[src/rtl/servo_output_limiter_if.sv]
// rtl/servo_output_limiter_if.sv - filter-to-DAC sample path of the servo output limiter
interface servo_output_limiter_if #(
  parameter int SIGNAL_SIZE = 16
);
  logic signed [SIGNAL_SIZE-1:0] signal_in;
  logic signed [SIGNAL_SIZE-1:0] signal_out;
  logic        [1:0]             railed_out;

  modport master (
    output signal_in,
    input  signal_out,
    input  railed_out
  );

  modport slave (
    input  signal_in,
    output signal_out,
    output railed_out
  );
endinterface

[src/rtl/servo_output_limiter.sv]
// rtl/servo_output_limiter.sv - clamp to min/max rails, registered railed flags, dwell alarm and rail-entry count
module servo_output_limiter #(
  parameter int SIGNAL_SIZE = 16,
  parameter int DWELL_WIDTH = 24,
  parameter int COUNT_WIDTH = 16
) (
  input  logic                          clk_in,
  input  logic                          rst_n_in,
  input  logic                          on_in,
  input  logic signed [SIGNAL_SIZE-1:0] min_in,
  input  logic signed [SIGNAL_SIZE-1:0] max_in,
  input  logic        [DWELL_WIDTH-1:0] alarm_cycles_in,
  input  logic                          clear_in,
  servo_output_limiter_if.slave         sig_if,
  output logic                          alarm_out,
  output logic        [COUNT_WIDTH-1:0] rail_count_out
);

  typedef enum logic [1:0] {
    TRACK   = 2'd0,
    RAIL_LO = 2'd1,
    RAIL_HI = 2'd2,
    ALARM   = 2'd3
  } state_t;

  state_t                        state_q, state_d, target_c;
  logic signed [SIGNAL_SIZE-1:0] signal_q, signal_d, clamp_c;
  logic        [1:0]             railed_q, railed_d, railed_c;
  logic        [DWELL_WIDTH-1:0] dwell_q, dwell_d, dwell_inc;
  logic        [COUNT_WIDTH-1:0] count_q, count_d, count_inc;

  // Both rail tests may fire together only when min == max and the input sits on it.
  always_comb begin
    clamp_c  = sig_if.signal_in;
    railed_c = 2'b00;
    if (min_in > max_in) begin
      clamp_c  = min_in;
      railed_c = 2'b11;
    end else begin
      if (sig_if.signal_in >= max_in) begin
        clamp_c     = max_in;
        railed_c[1] = 1'b1;
      end
      if (sig_if.signal_in <= min_in) begin
        clamp_c     = min_in;
        railed_c[0] = 1'b1;
      end
    end
  end

  always_comb begin
    target_c = TRACK;
    if (railed_c[0]) begin
      target_c = RAIL_LO;
    end else if (railed_c[1]) begin
      target_c = RAIL_HI;
    end
  end

  assign dwell_inc = (dwell_q == '1) ? dwell_q : dwell_q + 1'b1;
  assign count_inc = (count_q == '1) ? count_q : count_q + 1'b1;

  always_comb begin
    state_d  = state_q;
    dwell_d  = dwell_q;
    count_d  = count_q;
    signal_d = on_in ? clamp_c : '0;
    railed_d = on_in ? railed_c : 2'b00;

    if (!on_in) begin
      dwell_d = '0;
      if (state_q != ALARM) begin
        state_d = TRACK;
      end
    end else begin
      case (state_q)
        TRACK, RAIL_LO, RAIL_HI: begin
          if (target_c == TRACK) begin
            state_d = TRACK;
            dwell_d = '0;
          end else begin
            if (target_c == state_q) begin
              dwell_d = dwell_inc;
            end else begin
              dwell_d = DWELL_WIDTH'(1);
              count_d = count_inc;
            end
            state_d = target_c;
            if ((alarm_cycles_in != '0) && (dwell_d == alarm_cycles_in)) begin
              state_d = ALARM;
            end
          end
        end
        ALARM: begin
          state_d = ALARM;
        end
        default: begin
          state_d = TRACK;
        end
      endcase
    end

    // Clear re-derives the state from the live input without counting an entry.
    if (clear_in) begin
      count_d = '0;
      dwell_d = '0;
      state_d = on_in ? target_c : TRACK;
    end
  end

  always_ff @(posedge clk_in or negedge rst_n_in) begin
    if (!rst_n_in) begin
      state_q  <= TRACK;
      signal_q <= '0;
      railed_q <= 2'b00;
      dwell_q  <= '0;
      count_q  <= '0;
    end else begin
      state_q  <= state_d;
      signal_q <= signal_d;
      railed_q <= railed_d;
      dwell_q  <= dwell_d;
      count_q  <= count_d;
    end
  end

  assign sig_if.signal_out = signal_q;
  assign sig_if.railed_out = railed_q;
  assign alarm_out         = (state_q == ALARM);
  assign rail_count_out    = count_q;

endmodule

[src/flat_wrapper.sv]
// flat-port wrapper written by rule: the top's interface ports become plain ports
module servo_output_limiter_flat 
#(
  parameter int SIGNAL_SIZE = 16,
  parameter int DWELL_WIDTH = 24,
  parameter int COUNT_WIDTH = 16
)
  (clk_in, rst_n_in, on_in, min_in, max_in, alarm_cycles_in, clear_in, alarm_out, rail_count_out, sig_if_signal_in, sig_if_signal_out, sig_if_railed_out);
  servo_output_limiter_if #(.SIGNAL_SIZE(SIGNAL_SIZE)) sig_if_i ();
  input  logic clk_in;
  input  logic rst_n_in;
  input  logic on_in;
  input  logic signed [SIGNAL_SIZE-1:0] min_in;
  input  logic signed [SIGNAL_SIZE-1:0] max_in;
  input  logic        [DWELL_WIDTH-1:0] alarm_cycles_in;
  input  logic clear_in;
  output logic alarm_out;
  output logic        [COUNT_WIDTH-1:0] rail_count_out;
  input wire logic [$bits(sig_if_i.signal_in)-1:0] sig_if_signal_in;
  output wire logic [$bits(sig_if_i.signal_out)-1:0] sig_if_signal_out;
  output wire logic [$bits(sig_if_i.railed_out)-1:0] sig_if_railed_out;
  assign sig_if_i.signal_in = sig_if_signal_in;
  assign sig_if_signal_out = sig_if_i.signal_out;
  assign sig_if_railed_out = sig_if_i.railed_out;
  servo_output_limiter #(.SIGNAL_SIZE(SIGNAL_SIZE), .DWELL_WIDTH(DWELL_WIDTH), .COUNT_WIDTH(COUNT_WIDTH)) u_core (.clk_in(clk_in), .rst_n_in(rst_n_in), .on_in(on_in), .min_in(min_in), .max_in(max_in), .alarm_cycles_in(alarm_cycles_in), .clear_in(clear_in), .sig_if(sig_if_i), .alarm_out(alarm_out), .rail_count_out(rail_count_out));
endmodule
[config.mk]
export PLATFORM = ihp-sg13g2
export DESIGN_NAME = servo_output_limiter_flat
export DESIGN_NICKNAME = d
export VERILOG_FILES = /design/src/rtl/servo_output_limiter_if.sv /design/src/rtl/servo_output_limiter.sv /design/src/flat_wrapper.sv
export SDC_FILE = /design/constraint.sdc
export NUM_CORES = 1
export LEC_CHECK = 0
export BUFFER_PORTS_ARGS = -buffer_cell sg13g2_buf_1
export CAP_MARGIN = 20
export CORE_UTILIZATION = 59
export DETAILED_ROUTE_END_ITERATION = 12
export GPL_TIMING_DRIVEN = 0
export HOLD_SLACK_MARGIN = 0.06
export PLACE_DENSITY = 0.8
export SETUP_SLACK_MARGIN = 0.1
export SYNTH_ARGS = -nofsm -noshare
export SYNTH_HDL_FRONTEND = slang
export SYNTH_SLANG_ARGS = --single-unit
[constraint.sdc]
create_clock -name clk_in -period 3.2 [get_ports clk_in]
set_input_delay 0.96 -clock clk_in [delete_from_list [all_inputs] [get_ports clk_in]]
set_output_delay 0.96 -clock clk_in [all_outputs]
set_load 0.02 [all_outputs]
==> results of run 1 <==
## critical path, stage by stage
cell,delay [ns]
buf_1,0.12
nor2b_2,0.09
a221oi_1,0.09
a221oi_1,0.29
nor4_2,0.11
a221oi_1,0.15
buf_2,0.12
buf_2,0.09
buf_2,0.14
nand2_1,0.08
buf_4,0.10
buf_2,0.12
mux2_2,0.20
nor3_2,0.11
buf_2,0.14
and4_1,0.18
xnor2_1,0.09
nor2_1,0.04
## metal layers
metal,track usage,part of all wire,vias up
Metal3,0.2090,0.46,389
Metal1,-,-,3199
Metal2,0.3120,0.46,3012
Metal4,0.006361,0.081,12
Metal5,0,0.0045,-
## cell families after synthesis
| family | share of synthesized area |
|---|---|
| AO/OA/AOI/OAI | 0.1977 |
| flip-flops | 0.2872 |
| XOR/XNOR | 0.05814 |
| AND/OR/NAND/NOR | 0.3322 |
| multiplexers | 0.01773 |
| buffers and inverters | 0.1071 |
## area by class of cell
type                            instances  share of cell area
Multi-Input combinational cell        613              0.5313
Sequential cell                        60              0.2495
Timing Repair Buffer                  146             0.09116
Buffer                                 71             0.06437
Clock buffer                           17             0.03326
Inverter                               62             0.02864
Clock inverter                          4            0.001848
## cell usage after synthesis (17+ instances only)
master,number
xor2_1,17
xnor2_1,24
nor3_1,34
nand3_1,31
nor4_1,21
buf_1,30
a22oi_1,30
o21ai_1,69
nor2_1,60
a221oi_1,23
nor2b_1,29
dfrbpq_1,60
nand4_1,25
buf_2,20
nand2_1,58
nand2b_1,51
inv_1,62
a21oi_1,59
## registers in the layout, summed over array words and instances (netlist names)
signal / flops
u_core.dwell_q: 24
u_core.rail_count_out: 16
u_core.sig_if.railed_out: 2
u_core.sig_if.signal_out: 16
u_core.state_q: 2
## report_power, final
part	internal, mW	switching (mW)
Sequential	1.05	0.00616
Clock	0.380	0.235
Combinational	0.144	0.231
## per-stage QoR
stage	setup TNS (ns)	cells
3_3_place_gp	-0.1097	904
2_1_floorplan	0	806
4_1_cts	0	968
5_1_grt	0	973
3_5_place_dp	-9.844	946
6_report	0	973
## timing repair
action / 4_1_cts / 5_1_grt
gates resized for setup: 4 / 11
setup buffers: 1 / 5
hold buffers: 0 / 0
pin swaps: 1 / 4
setup endpoints to repair: 19 / 31
## worst paths after layout
path,cells after the start,slack [ns],start,endpoint
hold reg to reg,2,0.31,u_core.dwell_q[19],u_core.dwell_q[19]
min in group asynchronous,2,1.03,rst_n_in,u_core.dwell_q[16]
setup reg to reg,16,0.43,u_core.dwell_q[0],u_core.state_q[1]
setup / recovery,18,0.19,min_in[7],u_core.rail_count_out[10]
max in group asynchronous,4,1.54,rst_n_in,u_core.dwell_q[7]
hold / removal,2,0.31,u_core.dwell_q[19],u_core.dwell_q[19]
==> results.md, run 1 <==
- WL/cell: 27.45 um
- Vias: 6612
- Commonest non-fill, non-tap cells in the layout: 168 x buf_1, 69 x o21ai_1, 66 x inv_1
- Area Overhead vs Synth: 15.10%
- Drt first pass iters: 5
- Die H: 166.7 um
- Seq/Total Area, Yosys: 0.2872
- DR vias/cell: 6.795
- Mean Syn Cell Area: 12.70 um^2
- CP startpoint kind: input port
- Slew headroom: 0.7810
- Initial core utilization: 0.6078
- Metal3 wire len: 12240 um
- # IOs: 111
- GPL Wtd Cong: 0.5981
- Inserted Clock Buffers: 17
- Metal4 WL post-DR: 2155 um
- Power Total: 2.044 mW
- Clock tree root buffer cell: buf_4
- CP endpoint kind: flip-flop
- Filler cell count: 841
- Later-pin clock latency in the skew report: 0.33 ns
- Fin crit period: 3.010 ns
- Mapped cell area: 0.01024 mm^2
- Core Util, Final: 0.6996
- Final setup vio count: 0
- CTS tree: built
- Gate count after technology mapping: 806
- Most used flip-flop cell after synthesis: dfrbpq_1
- Setup Crit Path Kind: in -> reg
- Violated checks: max-fanout violations
- Largest net degree at the start of global routing: 17
- H-tree levels: 4
- Static leakage: 380.6 nW
- Chip Width: 166.7 um
- First-pass GRT wire length: 41880 um
- CTS Buffer Depth: 2
- Tap cells: 0
- Core area: 0.01684 mm^2
- Routed WL: 26710 um
- Period utilization: 0.9406
- WHS: 0.3080 ns
- Vias in the first global route: 6475
- Yosys top cell by area: dfrbpq_1
- Seq. cell area: 0.002939 mm^2
- Grt ovf: 0
- Port bufs: 98
- Final HPWL from detailed placement: 21420 um
- Synth cell types: 32
- Top area cells in the synthesized netlist: dfrbpq_1 29%, o21ai_1 6.1%, a21oi_1 5.2%, nand2b_1 4.5%, nor2_1 4.3%
- N_diodes: 0
- Multi-input logic area: 0.006260 mm^2
- Post-Syn Nets: 882
- Critical Path RT: 3.41 ns
- Drt initial violations: 647
- CP max FO: 8
- Yosys warns: 1
- Worst Tran Pin Value: 0.5492 ns
- Final Max Slew Viols: 0
- Peak supply drop: 6366 uV
- CTS Sinks: 60
- Nets@finish: 1047
- Maxcap violations: 0
- FF+latch count, synth: 60
- Post-route DRC: 0
- Fin. Hold Viols: 0
- Wl on Metal2: 12200 um
- Arrival time worst endpoint: 3.22 ns
- Status: finished, violations left
- Finished layout cell area: 0.01178 mm^2
- Most common cell after layout, fill and taps aside: buf_1
- Final setup margin: 0.1900 ns
- Highest Clock Rate: 0.3322 GHz
- CTS clk-pin slew, worst paths: 0.03 ns
- Post-DP Area: 0.01125 mm^2
- Die area: 0.02780 mm^2
- Final Skew: 0.008739 ns
- Site Rows: 34
- Share of layout cells above drive strength 1: 0.08428
- Initial antenna violation count: 0
- Pins over their fanout limit: 1
- Final antenna-violating net count: 0
- Share of the synthesized area in the top cell type: 0.2872
- All-layer global routing usage: 0.1288
- Pre-CTS WS: -0.3806 ns
- Pwr/cell area: 173.5 mW/mm^2
- Min-Delay Path Class: reg -> reg
- RSZ-0062 raised after global routing: false
(Power assumes the default switching activity.)
==> run 2, diff against run 1 <==
Settings changed: ABC_AREA set to 1, CORE_UTILIZATION 59 to 57, CTS_CLUSTER_SIZE set to 6.
==> results.md, run 2 <==
- CTS tree: built
- Core Util, Final: 0.6966 (-0.003030)
- Drt first pass iters: 4 (-1)
- Post-route DRC: 0 (unchanged)
- Period utilization: 0.9331 (-0.007570)
- Final HPWL from detailed placement: 17150 um (-20%)
- Min-Delay Path Class: reg -> reg
- CP max FO: 8 (unchanged)
- Post-DP Area: 0.009580 mm^2 (-15%)
- Most flops, register: u_core.dwell_q
- Metal3 wire len: 8868 um (-28%)
- CTS Buffer Depth: 2 (unchanged)
- Vias in the first global route: 5232 (-19%)
- H-tree levels: 4 (unchanged)
- Final antenna-violating net count: 0 (unchanged)
- Clock tree root buffer cell: buf_4
- Share of the synthesized area in the top cell type: 0.3436 (+0.05639)
- Crit-path max cell delay: 0.17 ns (-0.12 ns)
- WL/cell: 23.62 um (-14%)
- Commonest cells post-synth: 177 x nand2_1, 97 x inv_1, 70 x nor2_1
- Worst Tran Pin Value: 0.3301 ns (-0.2191 ns)
- All-layer global routing usage: 0.1157 (-0.01308)
- Critical Path RT: 3.41 ns (about the same)
- Buf+Inv Stages, Crit Path: 8 (+1)
- Wl on Metal2: 10690 um (-12%)
- Hold-fix buffers at CTS: 0 (unchanged)
- Finished layout cell area: 0.01027 mm^2 (-13%)
- Die area: 0.02481 mm^2 (-11%)
- Crit-path slowest cell: buf_1
- Status: finished, violations left
- Sum Neg Setup Slack: 0 ns (unchanged)
- Initial antenna violation count: 0 (unchanged)
- Tap cells: 0 (unchanged)
- First-pass GRT wire length: 32950 um (-21%)
- Violated checks: max-fanout violations
- N_diodes: 0 (unchanged)
- Pwr/cell area: 193.6 mW/mm^2 (+12%)
- Maxcap violations: 0 (unchanged)
- Final Max Slew Viols: 0 (unchanged)
- CTS clk-pin slew, worst paths: 0.03 ns (about the same)
- Cell family with most CP delay: simple AND/OR/NAND/NOR gates
- Most used flip-flop cell after synthesis: dfrbpq_1
- Initial core utilization: 0.5802 (-0.02763)
- Port bufs: 109 (+11%)
- Final Skew: 0.004154 ns (-0.004585 ns)
- Core area: 0.01475 mm^2 (-12%)
- Count leader, synth: nand2_1
- CTS Sinks: 60 (unchanged)
- Drt initial violations: 489 (-24%)
- GPL Wtd Cong: 0.5776 (-3.4%)
- Vias: 5549 (-16%)
- Setup Crit Path Kind: in -> reg
- Post-Syn Nets: 797 (-9.6%)
- Highest Clock Rate: 0.3349 GHz (+0.81%)
- Chip Width: 157.5 um (-5.5%)
- Peak supply drop: 3578 uV (-44%)
- Mean Syn Cell Area: 11.87 um^2 (-6.6%)
- DR vias/cell: 6.186 (-9.0%)
- Top Metal Used: Metal5
- Fin crit period: 2.986 ns (-0.02422 ns)
- Metal4 WL post-DR: 1609 um (-25%)
- Inserted Clock Buffers: 17 (unchanged)
- CP startpoint kind: input port
- Yosys warns: 1 (unchanged)
- Mapped cell area: 0.008557 mm^2 (-16%)
- FF+latch count, synth: 60 (unchanged)
- Top area cells in the synthesized netlist: dfrbpq_1 34%, nand2_1 15%, inv_1 6.2%, nor2_1 5.9%, o21ai_1 5.7%
- CP Cell Sequence: buf_1, inv_1, a22oi_1, nand4_1, nor2b_1, inv_1, nor3_2, nor2_1, nor2b_2, inv_2, nand3_1, buf_2, nand2_2, buf_2, buf_8, buf_1, nand3_1, xnor2_1, nor2_2, nand3_1, nor2_2, nand3_1, nand2_1
- Commonest non-fill, non-tap cells in the layout: 171 x nand2_1, 149 x buf_1, 94 x inv_1
- Crit path top cell by count: nand3_1
- Synth cell types: 30 (-6.3%)
- Dpl cells: 862 (-8.9%)
- CP endpoint kind: flip-flop
- Arrival time worst endpoint: 3.19 ns (-0.03 ns)
- Most common cell after layout, fill and taps aside: nand2_1
- Slew headroom: 0.8683 (+0.08739)
- Share of layout cells above drive strength 1: 0.1026 (+0.01829)
- # IOs: 111 (unchanged)
- Yosys top cell by area: dfrbpq_1
- Grt ovf: 0 (unchanged)
- Largest net degree at the start of global routing: 17 (unchanged)
- Die H: 157.5 um (-5.5%)
- Static leakage: 330.3 nW (-13%)
- Pins over their fanout limit: 1 (unchanged)
- Site Rows: 32 (-5.9%)
- RSZ-0062 raised after global routing: true
- Final cell count without fillers: 897 (-7.8%)
- Gate count after technology mapping: 721 (-11%)
- Nets@finish: 971 (-7.3%)
- Later-pin clock latency in the skew report: 0.33 ns (about the same)
- Fin. Hold Viols: 0 (unchanged)
- Seq/Total Area, Yosys: 0.3436 (+0.05639)
- Routed WL: 21190 um (-21%)
- Area Overhead vs Synth: 20.06%
- Largest register FFs: 24 (unchanged)
- Final setup vio count: 0 (unchanged)
-- run 2: per-layer routing --
layer	GRT usage	up-vias
Metal1	-	2757
Metal2	0.2954	2486
Metal3	0.1761	297
Metal4	0.005354	9
Metal5	0	-
-- run 2: what timing repair did --
item | CTS | global route
pin swaps | 0 | 13
resized for setup | 11 | 30
setup buffers | 0 | 14
setup endpoints to repair | 14 | 25
-- run 2: path summary, 6_finish.rpt --
check                              startpoint                           to  slack, ns  cells after the start
max                                 min_in[9]            u_core.state_q[1]       0.21                     23
min                        u_core.dwell_q[14]           u_core.dwell_q[14]       0.29                      2
max reg2reg                 u_core.dwell_q[0]            u_core.state_q[1]       0.27                     22
min reg2reg                u_core.dwell_q[14]           u_core.dwell_q[14]       0.29                      2
max in group asynchronous            rst_n_in  u_core.sig_if.signal_out[4]       1.76                      4
min in group asynchronous            rst_n_in            u_core.dwell_q[5]       1.09                      3
-- run 2: cell type report --
cell class                 count  area [um^2]
multi-input combinational    540         4817
fill                         778         4474
sequential                    60         2939
timing repair buffer         155         1207
inverter                      99        555.2
clock buffer                  17        391.9
buffer                        22        341.1
clock inverter                 4        21.77
-- run 2: power by group --
part	internal (mW)	total (mW)	switching [mW]
combinational	0.124	0.326	0.202
clock	0.379	0.604	0.224
sequential	1.05	1.06	0.00809
-- run 2: logic make-up (layout without fill, tap and decap cells) --
| family | count (synthesis) | in the layout | share of synthesized area |
|---|---|---|---|
| simple gates | 399 | 399 | 0.3853 |
| compound gates | 122 | 122 | 0.1392 |
| buf+inv | 121 | 297 | 0.09967 |
| flops | 60 | 60 | 0.3436 |
| xor+xnor | 19 | 19 | 0.03223 |
-- run 2: metrics by stage --
stage / power (mW) / hold slack [ns] / setup WS (ns)
floorplan: 1.238 / 0.2679 / 0.5100
global placement: 1.344 / 0.2804 / 0.01060
detailed placement: 1.362 / 0.2861 / -0.5039
CTS: 1.972 / 0.2965 / 0.1198
global route: 2.066 / 0.3108 / 0.05851
finish: 1.989 / 0.2935 / 0.2142
-- run 2: worst register-to-register path: stages (launching register included) --
cell	delay, ns
dfrbpq_1	0.21
nand2_2	0.10
nor3_2	0.20
nand4_1	0.14
buf_4	0.12
nor3_2	0.12
nand4_1	0.15
buf_4	0.12
nor3_2	0.18
nand4_1	0.17
buf_4	0.12
buf_2	0.14
buf_16	0.11
buf_2	0.14
nand2_1	0.06
nand3_1	0.16
xnor2_1	0.11
nand2_1	0.07
nor2b_1	0.07
nand2_1	0.08
nor2_2	0.10
nand3_1	0.11
nand2_1	0.05
==> run 3, diff against run 2 <==
Settings changed: CORE_ASPECT_RATIO set to 0.75.
==> results.md, run 3 (synthesis gave the netlist of run 2 again) <==
- Status: finished, violations left
- Violated checks: max-fanout violations
- Drt first pass iters: 5 (+1)
- GPL Wtd Cong: 0.5420 (-6.2%)
- CP endpoint kind: flip-flop
- Core area: 0.01440 mm^2 (-2.3%)
- All-layer global routing usage: 0.1234 (+0.007687)
- Die H: 141.1 um (-10%)
- Worst reg2reg startpoint: u_core.dwell_q[0]
- Critical Path RT: 3.37 ns (-0.04 ns)
- Min-Delay Path Class: reg -> reg
- Worst Tran Pin Value: 0.3833 ns (+0.05319 ns)
- Filler cell count: 669 (-14%)
- Initial antenna violation count: 0 (unchanged)
- Maxcap violations: 0 (unchanged)
- Highest Clock Rate: 0.3317 GHz (-0.97%)
- CP startpoint kind: input port
- CTS tree: built
- Slew headroom: 0.8471 (-0.02121)
- Largest register FFs: 24 (unchanged)
- Die area: 0.02490 mm^2 (+0.36%)
- Drt initial violations: 467 (-4.5%)
- Vias in the first global route: 5410 (+3.4%)
- Static leakage: 298.0 nW (-9.8%)
- Post-route DRC: 0 (unchanged)
- Final Max Slew Viols: 0 (unchanged)
- CTS Buffer Depth: 2 (unchanged)
- Multi-input logic area: 0.004852 mm^2 (+0.72%)
- CTS Sinks: 60 (unchanged)
- Later-pin clock latency in the skew report: 0.29 ns (-0.04 ns)
- Inserted Clock Buffers: 17 (unchanged)
- WL/cell: 25.57 um (+8.3%)
- Chip Width: 176.5 um (+12%)
- Power Total: 2.449 mW (+23%)
- Site Rows: 27 (-16%)
- Setup Crit Path Kind: in -> reg
- Final setup margin: 0.1850 ns (-0.02920 ns)
- DR vias/cell: 6.240 (+0.87%)
- # IOs: 111 (unchanged)
- Share of layout cells above drive strength 1: 0.1106 (+0.008060)
- Port bufs: 109 (unchanged)
- Crit path launch: max_in[9]
- Period utilization: 0.9422 (+0.009124)
- Final setup vio count: 0 (unchanged)
- Clock tree root buffer cell: buf_8
- Pre-CTS WS: -0.5371 ns (-0.03316 ns)
- N_diodes: 0 (unchanged)
- Final antenna-violating net count: 0 (unchanged)
- Fin. Hold Viols: 0 (unchanged)
- Area Overhead vs Synth: 26.06%
- Fin crit period: 3.015 ns (+0.02920 ns)
- Final Skew: 0.006026 ns (+0.001872 ns)
- Peak supply drop: 5447 uV (+52%)
- Initial core utilization: 0.5941 (+0.01389)
- First-pass GRT wire length: 34870 um (+5.8%)
- Sum Neg Setup Slack: 0 ns (unchanged)
- Vias: 5697 (+2.7%)
- RSZ-0062 raised after global routing: false
- Nets@finish: 987 (+1.6%)
- Tap cells: 0 (unchanged)
- Arrival time worst endpoint: 3.18 ns (about the same)
- Final HPWL from detailed placement: 17950 um (+4.6%)
- Min-delay src: u_core.rail_count_out[4]
- Core Util, Final: 0.7489 (+0.05232)
- Pins over their fanout limit: 1 (unchanged)
- Routed WL: 23350 um (+10%)
- Grt ovf: 0 (unchanged)
- Largest net degree at the start of global routing: 17 (unchanged)
- CP max FO: 8 (unchanged)
- Pwr/cell area: 227.1 mW/mm^2 (+17%)
- H-tree levels: 4 (unchanged)
- Most common cell after layout, fill and taps aside: nand2_1
- Most flops, register: u_core.dwell_q
- Commonest non-fill, non-tap cells in the layout: 171 x nand2_1, 162 x buf_1, 94 x inv_1
- Seq. cell area: 0.002939 mm^2 (unchanged)
- CTS clk-pin slew, worst paths: 0.03 ns (about the same)
## run 3: cell count changes in the layout (fill, tap and decap cells not counted), sizes merged
cell and delta:
buf +16
## run 3: layer usage
layer | track usage | wire length [um]
Metal2 | 0.2918 | 10700
Metal3 | 0.2078 | 10900
Metal4 | 0.003500 | 1667
Metal5 | 0 | 73
## run 3: what timing repair did
action,4_1_cts,5_1_grt
setup buffers,2,29
endpoints found under the setup margin,16,15
hold buffers,0,0
pin swaps,3,22
resized for setup,17,36
## run 3: final timing paths
| check | end | slack [ns] | cells after the start |
|---|---|---|---|
| setup / recovery | u_core.state_q[1] | 0.19 | 23 |
| hold / removal | u_core.rail_count_out[4] | 0.29 | 2 |
| setup reg to reg | u_core.state_q[1] | 0.28 | 22 |
| hold reg to reg | u_core.rail_count_out[4] | 0.29 | 2 |
| max in group asynchronous | u_core.dwell_q[5] | 1.44 | 5 |
| min in group asynchronous | u_core.dwell_q[23] | 1.18 | 3 |
## run 3: area by class of cell
cell class,count,area share
Multi-Input combinational cell,540,0.4498
Sequential cell,60,0.2725
Timing Repair Buffer,171,0.1226
Clock buffer,17,0.06947
Inverter,99,0.05147
Buffer,22,0.03213
Clock inverter,4,0.002019
## run 3: report_power, final
group	internal, mW	total (mW)	switching [mW]
sequential	1.05	1.06	0.00801
clock	0.750	1.05	0.296
combinational	0.127	0.343	0.216
## run 3: critical path, stage by stage
cell and delay (ns):
buf_1 0.09, inv_1 0.06, a22oi_1 0.10, nand4_1 0.23
nor2b_1 0.13, nand2b_1 0.09, a21oi_2 0.07, nor2_1 0.05
nor2b_2 0.09, inv_2 0.06, nand2_2 0.05, nand2_1 0.06
nand2_2 0.06, buf_1 0.11, buf_8 0.09, buf_2 0.13
nand3_1 0.15, xnor2_1 0.16, nor2_2 0.08, nand3_1 0.11
nor2_2 0.10, nand3_1 0.11, nand2_1 0.04
## run 3: per-stage QoR
stage | instance area (um^2) | hold WS [ns] | std cells
6_report | 10790 | 0.2945 | 913
5_1_grt | 10790 | 0.3117 | 913
4_1_cts | 10410 | 0.2924 | 884
3_5_place_dp | 9573 | 0.2842 | 861
3_3_place_gp | 9348 | 0.2796 | 830
2_1_floorplan | 8557 | 0.2679 | 721
